**src/rtl/sseg_scan_decoder.sv**
```systemverilog
// Receive-side decoder for a 4-digit multiplexed seven-segment scan: filters the
// anode/cathode buses, rebuilds the 16-bit word. Optional err_cnt under SSEG_ERR_CNT_EN.
module sseg_scan_decoder #(
  parameter int unsigned STABLE_CYCLES  = 4,
  parameter int unsigned TIMEOUT_CYCLES = 1024
) (
  input  logic        clk,
  input  logic        rst,
  input  logic [3:0]  sseg_a,
  input  logic [6:0]  sseg_c,
  output logic [15:0] value,
  output logic        valid,
  output logic [3:0]  digit_mask,
  output logic        bad,
`ifdef SSEG_ERR_CNT_EN
  output logic [7:0]  err_cnt,
`endif
  output logic        stale
);

  localparam int unsigned StW = $clog2(STABLE_CYCLES + 1);
  localparam int unsigned ToW = $clog2(TIMEOUT_CYCLES + 1);
  localparam logic [StW-1:0] FireCnt = StW'(STABLE_CYCLES - 2);
  localparam logic [StW-1:0] SatCnt  = StW'(STABLE_CYCLES);
  localparam logic [ToW-1:0] ToMax   = ToW'(TIMEOUT_CYCLES);

  logic [10:0]      samp_q;
  logic [StW-1:0]   stab_cnt_q, stab_cnt_d;
  logic [3:0][3:0]  nib_q, nib_d;
  logic [3:0]       mask_q, mask_d;
  logic [15:0]      value_q, value_d;
  logic             valid_q, valid_d;
  logic             bad_q, bad_d;
  logic [ToW-1:0]   to_cnt_q, to_cnt_d;
  logic             stale_q, stale_d;

  logic       same, fire, blank, onehot, seg_ok, capture, frame_done;
  logic [1:0] dig;
  logic [3:0] seg_nib;

  always_comb begin
    seg_ok  = 1'b1;
    seg_nib = 4'h0;
    unique case (sseg_c)
      7'h40: seg_nib = 4'h0;
      7'h79: seg_nib = 4'h1;
      7'h24: seg_nib = 4'h2;
      7'h30: seg_nib = 4'h3;
      7'h19: seg_nib = 4'h4;
      7'h12: seg_nib = 4'h5;
      7'h02: seg_nib = 4'h6;
      7'h78: seg_nib = 4'h7;
      7'h00: seg_nib = 4'h8;
      7'h10: seg_nib = 4'h9;
      7'h08: seg_nib = 4'hA;
      7'h03: seg_nib = 4'hB;
      7'h46: seg_nib = 4'hC;
      7'h21: seg_nib = 4'hD;
      7'h06: seg_nib = 4'hE;
      7'h0E: seg_nib = 4'hF;
      default: seg_ok = 1'b0;
    endcase
  end

  always_comb begin
    blank  = 1'b0;
    onehot = 1'b1;
    dig    = 2'd0;
    unique case (sseg_a)
      4'b1111: begin blank = 1'b1; onehot = 1'b0; end
      4'b1110: dig = 2'd0;
      4'b1101: dig = 2'd1;
      4'b1011: dig = 2'd2;
      4'b0111: dig = 2'd3;
      default: onehot = 1'b0;
    endcase
  end

  // Fires once per dwell: on the STABLE_CYCLES-th identical sample.
  assign same       = ({sseg_a, sseg_c} == samp_q);
  assign fire       = same && (stab_cnt_q == FireCnt);
  assign capture    = fire && onehot && seg_ok;
  assign frame_done = (mask_q == 4'hF);

  always_comb begin
    stab_cnt_d = '0;
    if (same) stab_cnt_d = (stab_cnt_q == SatCnt) ? stab_cnt_q : stab_cnt_q + StW'(1);

    bad_d   = fire && !blank && !(onehot && seg_ok);
    nib_d   = nib_q;
    mask_d  = mask_q;
    value_d = value_q;
    valid_d = 1'b0;
    if (frame_done) begin
      value_d = {nib_q[3], nib_q[2], nib_q[1], nib_q[0]};
      valid_d = 1'b1;
      mask_d  = '0;
      nib_d   = '0;
    end else if (capture) begin
      nib_d[dig]  = seg_nib;
      mask_d[dig] = 1'b1;
    end

    to_cnt_d = to_cnt_q;
    if (frame_done)             to_cnt_d = '0;
    else if (to_cnt_q != ToMax) to_cnt_d = to_cnt_q + ToW'(1);
    stale_d = (to_cnt_d == ToMax);
  end

  always_ff @(posedge clk) begin
    if (rst) begin
      samp_q     <= '1;
      stab_cnt_q <= '0;
      nib_q      <= '0;
      mask_q     <= '0;
      value_q    <= '0;
      valid_q    <= 1'b0;
      bad_q      <= 1'b0;
      to_cnt_q   <= '0;
      stale_q    <= 1'b0;
    end else begin
      samp_q     <= {sseg_a, sseg_c};
      stab_cnt_q <= stab_cnt_d;
      nib_q      <= nib_d;
      mask_q     <= mask_d;
      value_q    <= value_d;
      valid_q    <= valid_d;
      bad_q      <= bad_d;
      to_cnt_q   <= to_cnt_d;
      stale_q    <= stale_d;
    end
  end

`ifdef SSEG_ERR_CNT_EN
  logic [7:0] err_cnt_q;
  always_ff @(posedge clk) begin
    if (rst)                             err_cnt_q <= '0;
    else if (bad_d && err_cnt_q != 8'hFF) err_cnt_q <= err_cnt_q + 8'd1;
  end
  assign err_cnt = err_cnt_q;
`endif

  assign value      = value_q;
  assign valid      = valid_q;
  assign digit_mask = mask_q;
  assign bad        = bad_q;
  assign stale      = stale_q;

endmodule

```
**config.mk**
```make
export PLATFORM = asap7
export DESIGN_NAME = sseg_scan_decoder
export DESIGN_NICKNAME = d
export VERILOG_FILES = /design/src/rtl/sseg_scan_decoder.sv
export SDC_FILE = /design/constraint.sdc
export NUM_CORES = 1
export LEC_CHECK = 0
export ABC_AREA = 1
export BUFFER_PORTS_ARGS = -buffer_cell BUFx2_ASAP7_75t_R
export CORE_AREA = 1 1 10.3 14.1
export CORNER = WC
export DETAILED_ROUTE_END_ITERATION = 7
export DIE_AREA = 0 0 11.3 15.1
export PLACE_DENSITY = 0.71
export SYNTH_ARGS = -nofsm -noshare
export SYNTH_HDL_FRONTEND = slang
export SYNTH_SLANG_ARGS = --single-unit
```
**constraint.sdc**
```tcl
# times in ps, capacitances in fF
create_clock -name clk -period 930 [get_ports clk]
set_input_delay 46.5 -clock clk [delete_from_list [all_inputs] [get_ports clk]]
set_output_delay 46.5 -clock clk [all_outputs]
set_load 5 [all_outputs]
```
==> flow_summary.ini, run 1 <==
[route]
via_per_inst = 5.63
routed_wl_um = 791
num_vias = 3095
drcViolationCount = 0
wire_per_inst_um = 1.44
dr.first_iter.drc_count = 28
ant_nets = 0
first_pass_iters = 3

[clock_tree]
cts.sinks = 64
h-tree-depth = 3
path_clk_slew_ps = 32
cts_buffer_depth = 2
clk_latency_ps = 91
cts_tree = done
cts_buffers = 9
hold_buffers = 4
cts_setup_buffers = 0
ctsResizeCount = 0
cts_root_buffer = BUFx4

[timing]
period_needed_ps = 465
fmax_ghz = 2.15
skew_ps = 6.44
hold_viol = 0
fin_crit_sh_pct = 50.1
drv_slew = 0
worst_slack_ps = 465
tightest_slew_ps = 198
rsz0062_at_grt = false
slew_headroom_pct = 38.2
setup_tns_ps = 0
setup_violations = 0

[placed_design]
dpl_cell_area_um2 = 56.9
gp_congestion = 0.519
port_buffers = 35
dp_slack_ps = 420
post-dp-hpwl_um = 640

[critical_path]
endpoint_kind = register
cp_slowest_cell = DFFHQNx1
crit_path_start_kind = register
crit_required_ps = 998
crit_buf_inv = 1
crit_top_cell = NOR2x1
crit_fanout = 5
path_class = register to register
cp_cell_sequence = NOR2x1 > NAND2x2 > NOR2x1 > NAND2x1 > NOR2x1 > INVx1 > NAND2x1 > OA211x2 > NOR3x1
cp.arrival_ps = 534
crit_family = simple AND/OR/NAND/NOR gates
cpPeakStageDelay_ps = 115

[yosys]
syn_inst = 414
syn_nets = 427
ys_seq_elements = 64
yosys.cell_types.count = 34
syn-cell-area_um2 = 53.8
avgSynthCellArea_um2 = 0.130
yosysWarningCount = 1
synth_ff_type = DFFHQNx1
synth-seq-area-share_pct = 34.7
synthArstFlopShare_pct = 0

[layout]
fin_util_pct = 50.0
drive_gt1_share_pct = 26.2
final_cell_area_um2 = 59.9
syn_to_final_growth_pct = 11.3
fill_cells = 614
final_nets = 462
diodes = 0

[global_route]
grt_usage_pct = 6.34
grt_max_degree = 22
grt_pass1_vias = 3171
grt_pass1_wl_mm = 1.39
grt_overflow = 0

[status]
status = completed

[pwr]
leakagePower_nw = 684
pwr-share-seq_pct = 45.0
combPwrFrac_pct = 9.8
p_sw_share_pct = 22.6
p_per_area_nw_per_um2 = 2430
internal_power_uw = 112
vdd_drop_max_mv = 0.857
power_uw = 145
p_switching_uw = 32.8
clockPowerShare_pct = 45.2

[floorplanning]
core-area_um2 = 120
die_y_um = 15.1
row_count = 48
initial_core_util_pct = 45.0
die_x_um = 11.3
ios = 36
die_area_um2 = 171

[min_path]
hp-class = input pin to register

[flow_run]
cap_violations = 0
cells by family after synthesis:
kind of cell / after synthesis / synth area share (%)
AOI/OAI and AO/OA: 75 / 16.5
and+or+nand+nor: 167 / 33.8
buffers and inverters: 94 / 10.8
DFF: 64 / 34.7
xor gates and xnor gates: 14 / 4.17
power by group through the flow:
stage          Combinational [mW]  Sequential (mW)  Clock (mW)
2_1_floorplan              0.0129           0.0676           0
3_3_place_gp               0.0139           0.0678           0
3_5_place_dp               0.0141           0.0678           0
4_1_cts                    0.0143           0.0654      0.0662
5_1_grt                    0.0150           0.0653      0.0684
6_report                   0.0142           0.0653      0.0657
per-stage QoR:
stage | instances | hold WS, ps
CTS | 549 | 2.36
global route | 550 | 0.476
detailed placement | 529 | 86.6
floorplan | 414 | 55.4
global placement | 529 | 86.6
finish | 550 | 4.81
routing by layer:
layer  vias up  GRT usage [%]  wire [um]
M2        1625           13.0        309
M3          76           13.1        412
M5           0           2.49         23
M7           -              0          0
M6           0              0          0
M1        1369              -          -
M4          25           2.33         45
registers in the layout (all words and copies together), names as in the netlist:
register and flops:
nib_q 16, value 16, samp_q 11, to_cnt_q 11
digit_mask 4, stab_cnt_q 3, bad 1, stale 1
valid 1
synth_stat cells (4+ instances only):
master	count	area, um2
AND2x2	14	1.22
AND3x1	7	0.612
AND4x1	5	0.510
AO21x1	5	0.437
AO22x1	16	2.10
AOI21x1	25	2.92
BUFx12f	4	1.05
BUFx2	7	0.510
DFFHQNx1	64	18.7
INVx1	70	3.06
INVx2	5	0.292
NAND2x1	48	4.20
NAND2x2	9	1.31
NAND3x1	23	3.69
NOR2x1	36	3.15
NOR2x2	10	1.46
NOR3x1	4	0.642
OAI21x1	22	2.57
OR3x1	7	0.612
XNOR2x2	4	0.642
XOR2x2	10	1.60
final timing paths:
| path | start | end | slack (ps) | depth (start not counted) |
|---|---|---|---|---|
| max | to_cnt_q[0]$_SDFF_PP0_ | stale$_SDFF_PP0_ | 465 | 9 |
| min | rst | to_cnt_q[4]$_SDFF_PP0_ | 5 | 2 |
| max reg2reg | to_cnt_q[0]$_SDFF_PP0_ | stale$_SDFF_PP0_ | 465 | 9 |
| min reg2reg | digit_mask[2]$_SDFFE_PP0P_ | digit_mask[2]$_SDFFE_PP0P_ | 86 | 1 |
area by class of cell:
cell class                 instances  area, um2  area share [%]
clock inverter                     1     0.0729           0.122
tap                               96       2.80            4.68
clock buffer                      15       2.48            4.14
multi-input combinational        256       29.3            49.0
inverter                          77       3.56            5.94
timing repair buffer              41       2.99            4.99
sequential                        64       18.7            31.2
layout by cell type, fill, tap and decap left out:
cell and instances:
INVx1 69, DFFHQNx1 64, NAND2x1 48, BUFx2 42, NOR2x1 36, AOI21x1 25
NAND3x1 23, OAI21x1 22, AO22x1 16, AND2x2 14, XOR2x2 10, NOR2x2 10
NAND2x2 9, BUFx4 9, OR3x1 7, AND3x1 7, INVx2 6, AND4x1 5
AO21x1 5, XNOR2x2 4, NOR3x1 4, OA21x2 3, BUFx10 3, INVx3 2
AOI22x1 2, BUFx24 2, INVx6 1, NAND3x2 1, NOR3x2 1, OAI22x1 1
OR4x1 1, OA211x2 1, OR2x2 1
Power figures use the tool's default switching activity.
==> run 2, diff against run 1 <==
==> config.mk (replaced) <==
export PLATFORM = asap7
export DESIGN_NAME = sseg_scan_decoder
export DESIGN_NICKNAME = d
export VERILOG_FILES = /design/src/rtl/sseg_scan_decoder.sv
export SDC_FILE = /design/constraint.sdc
export NUM_CORES = 1
export LEC_CHECK = 0
export ABC_AREA = 0
export BUFFER_PORTS_ARGS = -buffer_cell BUFx2_ASAP7_75t_R
export CORE_AREA = 1 1 9.7 13.3
export CORNER = WC
export DETAILED_ROUTE_END_ITERATION = 7
export DIE_AREA = 0 0 10.7 14.3
export PLACE_DENSITY = 0.74
export SYNTH_ARGS = -nofsm -noshare
export SYNTH_HDL_FRONTEND = slang
export SYNTH_SLANG_ARGS = --single-unit
==> constraint.sdc (replaced) <==
# times in ps, capacitances in fF
create_clock -name clk -period 421 [get_ports clk]
set_input_delay 21.05 -clock clk [delete_from_list [all_inputs] [get_ports clk]]
set_output_delay 21.05 -clock clk [all_outputs]
set_load 5 [all_outputs]
==> flow_summary.ini, run 2 <==
[global_route]
grt_pass1_wl_mm = 1.28
grt_overflow = 0
grt_max_degree = 33
grt_pass1_vias = 3024
grt_usage_pct = 6.39

[layout]
final_cells = 508
final_cell_mix = BUFx2 (68), DFFHQNx1 (64), INVx1 (49), AND3x1 (35), OA211x2 (28)
seq_area_um2 = 18.7
fill_cells = 514
syn_to_final_growth_pct = 15.4
multi_input_area_um2 = 23.3
diodes = 0
drive_gt1_share_pct = 40.9
fin_util_pct = 52.0
layout_commonest_cell = BUFx2
final_nets = 426

[timing]
worst_slack_ps = -2.44
slew_headroom_pct = 41.6
rsz0062_at_grt = true
drv_slew = 0
skew_ps = 6.04
tightest_slew_ps = 187
period_needed_ps = 423
fin_crit_sh_pct = 101
hold_viol = 0
setup_tns_ps = -2.44
setup_violations = 1
fmax_ghz = 2.36

[yosys]
syn_inst = 368
yosysWarningCount = 1
synthArstFlopShare_pct = 0
synth_area_leader_cell = DFFHQNx1
avgSynthCellArea_um2 = 0.129
synth_common_cells = DFFHQNx1 (64), INVx1 (49), AND3x1 (35)
synth_top_cell_area_share_pct = 39.4
ys_seq_elements = 64
synth_ff_type = DFFHQNx1
yosys.cell_count.top_type = DFFHQNx1
yosys.cell_types.count = 34
synthTopCellsByArea = DFFHQNx1 (39%), OA211x2 (6.9%), AND3x1 (6.5%)
syn_nets = 381
syn-cell-area_um2 = 47.3
synth-seq-area-share_pct = 39.4

[critical_path]
crit_buf_inv = 0
crit_path_start_kind = register
crit_fanout = 5
cp_slowest_cell = OR5x2
cpPeakStageDelay_ps = 89
path_class = register to register
crit_required_ps = 492
endpoint_kind = register
cp_cell_sequence = OR5x2 > OR3x2 > OR3x1 > AO221x2 > NOR2x1 > OA21x2
cp.arrival_ps = 494
crit_family = simple AND/OR/NAND/NOR gates

[placed_design]
dp.cells = 481
port_buffers = 35
gp_congestion = 0.527
dp_slack_ps = -1.12
post-dp-hpwl_um = 574

[floorplanning]
ios = 36
die_area_um2 = 153
core-area_um2 = 105
die_x_um = 10.7
initial_core_util_pct = 45.1
die_y_um = 14.3
row_count = 45

[route]
routed_wl_um = 765
drt-m2-wl_um = 274
dr.first_iter.drc_count = 42
wl_m4_um = 50
wire_per_inst_um = 1.51
ant_nets = 0
m3WireLength_um = 422
first_pass_iters = 4
via_per_inst = 6.09
drcViolationCount = 0
num_vias = 3095

[clock_tree]
h-tree-depth = 3
cts_buffers = 9
cts.sinks = 64
cts_tree = done
clk_latency_ps = 90
cts_root_buffer = BUFx4
cts_buffer_depth = 2
path_clk_slew_ps = 34

[pwr]
leakagePower_nw = 719
p_per_area_nw_per_um2 = 5640
vdd_drop_max_mv = 2.26
power_uw = 308

[status]
status = complete, but fails checks
failed_checks = setup timing

[flow_run]
cap_violations = 0

[min_path]
hp-class = input pin to register
## run 2: changes by cell type after synthesis, sizes merged, moves of 10 or more
| cell | change |
|---|---|
| AOI21 | -21 |
| BUF | +22 |
| AND4 | +10 |
| OA211 | +27 |
| INV | -28 |
| NOR2 | -34 |
| AND3 | +30 |
| OAI21 | -13 |
| NAND2 | -34 |
| OR2 | +12 |
| AO21 | +16 |
| NAND3 | -22 |
| AO22 | -16 |
## run 2: cell families after synthesis
kind of cell,share of synthesized area (%)
DFF,39.4
xor gates and xnor gates,5.76
buffers and inverters,11.5
AOI/OAI and AO/OA,16.1
and+or+nand+nor,27.1
## run 2: area by class of cell
class	instances	area share [%]
Clock buffer	13	3.87
Inverter	49	3.92
Timing Repair Buffer	73	10.1
Multi-Input combinational cell	216	42.6
Sequential cell	64	34.2
Clock inverter	3	0.534
Tap cell	90	4.81
## run 2: worst paths after layout
kind	slack [ps]	cells after the start	end	startpoint
hold reg to reg	86	1	digit_mask[1]$_SDFFE_PP0P_	digit_mask[1]$_SDFFE_PP0P_
hold / removal	4	3	samp_q[1]$_SDFF_PP1_	sseg_c[1]
setup reg to reg	-2	6	stale$_SDFF_PP0_	to_cnt_q[2]$_SDFF_PP0_
setup / recovery	-2	6	stale$_SDFF_PP0_	to_cnt_q[2]$_SDFF_PP0_
## run 2: repair_timing
item / 4_1_cts / 5_1_grt
setup endpoints to repair: 9 / 16
pin swaps: 0 / 4
gates resized for setup: 1 / 1
setup buffers: 0 / 1
hold buffers: 9 / 1
hold endpoints to repair: 8 / 1
## run 2: worst min-delay path, cell delays in order
cell and delay (ps):
BUFx2 23, BUFx2 36, OR2x2 38
## run 2: through the flow
| step | hold WS, ps | area [um2] |
|---|---|---|
| floorplan | 37.4 | 47.3 |
| global placement | 73.7 | 51.3 |
| detailed placement | 74.4 | 51.3 |
| CTS | 0.872 | 54.4 |
| global route | 0.703 | 54.6 |
| finish | 4.44 | 54.6 |
## run 2: metal layers
layer  share of wire [%]  global-route usage, %  vias up
M1                     -                      -     1321
M2                    36                   12.1     1634
M3                    55                   14.2      115
M4                   6.5                   2.32       25
M5                   2.2                   2.13        0
M6                     0                      0        0
M7                     0                      0        -
## run 2: power breakdown
group          internal (mW)  switching (mW)
registers              0.143        0.000770
clock network         0.0818          0.0548
logic                 0.0139          0.0136
total                  0.238          0.0692
==> run 3, diff against run 2 <==
--- a/config.mk
+++ b/config.mk
@@ -7,11 +7,13 @@
 export LEC_CHECK = 0
 export ABC_AREA = 0
 export BUFFER_PORTS_ARGS = -buffer_cell BUFx2_ASAP7_75t_R
-export CORE_AREA = 1 1 9.7 13.3
+export CELL_PAD_IN_SITES_DETAIL_PLACEMENT = 1
+export CELL_PAD_IN_SITES_GLOBAL_PLACEMENT = 1
+export CORE_AREA = 1 1 10.1 13.9
 export CORNER = WC
 export DETAILED_ROUTE_END_ITERATION = 7
-export DIE_AREA = 0 0 10.7 14.3
-export PLACE_DENSITY = 0.74
+export DIE_AREA = 0 0 11.1 14.9
+export PLACE_DENSITY = 0.82
 export SYNTH_ARGS = -nofsm -noshare
 export SYNTH_HDL_FRONTEND = slang
 export SYNTH_SLANG_ARGS = --single-unit
==> flow_summary.ini, run 3 (synthesis gave the netlist of run 2 again) <==
[status]
status = complete, but fails checks
failed_checks = setup timing

[timing]
period_needed_ps = 422
setup_violations = 1
skew_ps = 5.61
slew_headroom_pct = 43.3
rsz0062_at_grt = true
fin_crit_sh_pct = 100
tightest_slew_ps = 182
worst_slack_ps = -0.633
hold_viol = 0
fmax_ghz = 2.37
drv_slew = 0

[placed_design]
dp_slack_ps = -5.97
port_buffers = 35
post-dp-hpwl_um = 645
gp_congestion = 0.517

[floorplanning]
die_x_um = 11.1
ios = 36
die_area_um2 = 165
initial_core_util_pct = 41.1
die_y_um = 14.9
core-area_um2 = 115
row_count = 47

[layout]
final_nets = 423
diodes = 0
drive_gt1_share_pct = 40.2
syn_to_final_growth_pct = 13.1
layout_commonest_cell = BUFx2
final_cell_mix = BUFx2 (68), DFFHQNx1 (64), INVx1 (49), AND3x1 (35), OA211x2 (28)
fill_cells = 765

[critical_path]
crit_path_start_kind = register
endpoint_kind = register
reg2regPathDepth = 6
cp.arrival_ps = 491
crit_fanout = 5
path_class = register to register
crit_required_ps = 491

[global_route]
grt_usage_pct = 6.42
grt_max_degree = 33
grt_pass1_vias = 3220
grt_pass1_wl_mm = 1.39
grt_overflow = 0

[pwr]
p_per_area_nw_per_um2 = 4920
power_uw = 263
vdd_drop_max_mv = 1.18
leakagePower_nw = 694

[route]
drcViolationCount = 0
num_vias = 3107
dr.first_iter.drc_count = 56
first_pass_iters = 3
wire_per_inst_um = 1.64
ant_nets = 0
via_per_inst = 6.13
routed_wl_um = 831

[clock_tree]
cts_root_buffer = BUFx4
clk_latency_ps = 89
path_clk_slew_ps = 30
cts_buffer_depth = 2
cts.sinks = 64
h-tree-depth = 3
cts_buffers = 9
cts_tree = done

[min_path]
holdPathStages = 3
hp-class = input pin to register

[flow_run]
cap_violations = 0
-- run 3: per-stage QoR --
step / area [um2] / utilization [%] / instances / TNS, ps / hold WS [ps]
2_1_floorplan: 47.3 / - / 368 / -66.4 / 37.4
4_1_cts: 53.3 / 46.3 / 505 / -3.30 / 6.79
6_report: 53.5 / 46.5 / 507 / -0.633 / 8.45
3_5_place_dp: 51.3 / 44.6 / 483 / -5.97 / 72.2
5_1_grt: 53.5 / 46.5 / 507 / -9.24 / 3.94
3_3_place_gp: 51.3 / 44.6 / 483 / 0 / 71.0
-- run 3: timing repair --
action                                  in CTS  in global routing
gates resized for setup                      1                  0
setup buffers                                0                  2
endpoints found under the setup margin       2                  7
endpoints found under the hold margin       12                  0
hold buffers                                 8                  0
pin swaps                                    4                  7
gates cloned                                 0                  0
-- run 3: layout make-up --
| class | count | area, um2 | area share (%) |
|---|---|---|---|
| Clock buffer | 14 | 1.46 | 2.72 |
| Inverter | 49 | 2.14 | 4.01 |
| Multi-Input combinational cell | 216 | 23.2 | 43.4 |
| Sequential cell | 64 | 18.7 | 34.9 |
| Tap cell | 94 | 2.74 | 5.12 |
| Timing Repair Buffer | 70 | 5.29 | 9.89 |
-- run 3: worst paths after layout --
path	endpoint	start	slack [ps]
setup reg to reg	stale$_SDFF_PP0_	to_cnt_q[3]$_SDFF_PP0_	-0.6
hold / removal	samp_q[1]$_SDFF_PP1_	sseg_c[1]	8
setup / recovery	stale$_SDFF_PP0_	to_cnt_q[3]$_SDFF_PP0_	-0.6
hold reg to reg	digit_mask[0]$_SDFFE_PP0P_	digit_mask[0]$_SDFFE_PP0P_	84
-- run 3: critical path: stages (launching register included) --
cell	delay (ps)
DFFHQNx1	84
OR5x2	88
OR3x2	58
OR3x1	62
AO221x2	61
NOR2x1	17
OA21x2	31
-- run 3: power breakdown --
part           switching [mW]  internal, mW  total (mW)  leakage (nW)
clock                  0.0455        0.0465      0.0919          23.8
sequential           0.000775         0.143       0.144           170
combinational          0.0136        0.0133      0.0274           500
total                  0.0598         0.203       0.263           694
-- run 3: per-layer routing --
layer | GRT usage [%] | wire length (um) | vias up | part of all wire, %
M7 | 0 | 0 | - | 0
M6 | 0 | 0 | 0 | 0
M5 | 1.87 | 18 | 0 | 2.2
M4 | 2.50 | 42 | 23 | 5.1
M3 | 15.1 | 474 | 89 | 57
M2 | 11.3 | 295 | 1682 | 35
M1 | - | - | 1313 | -
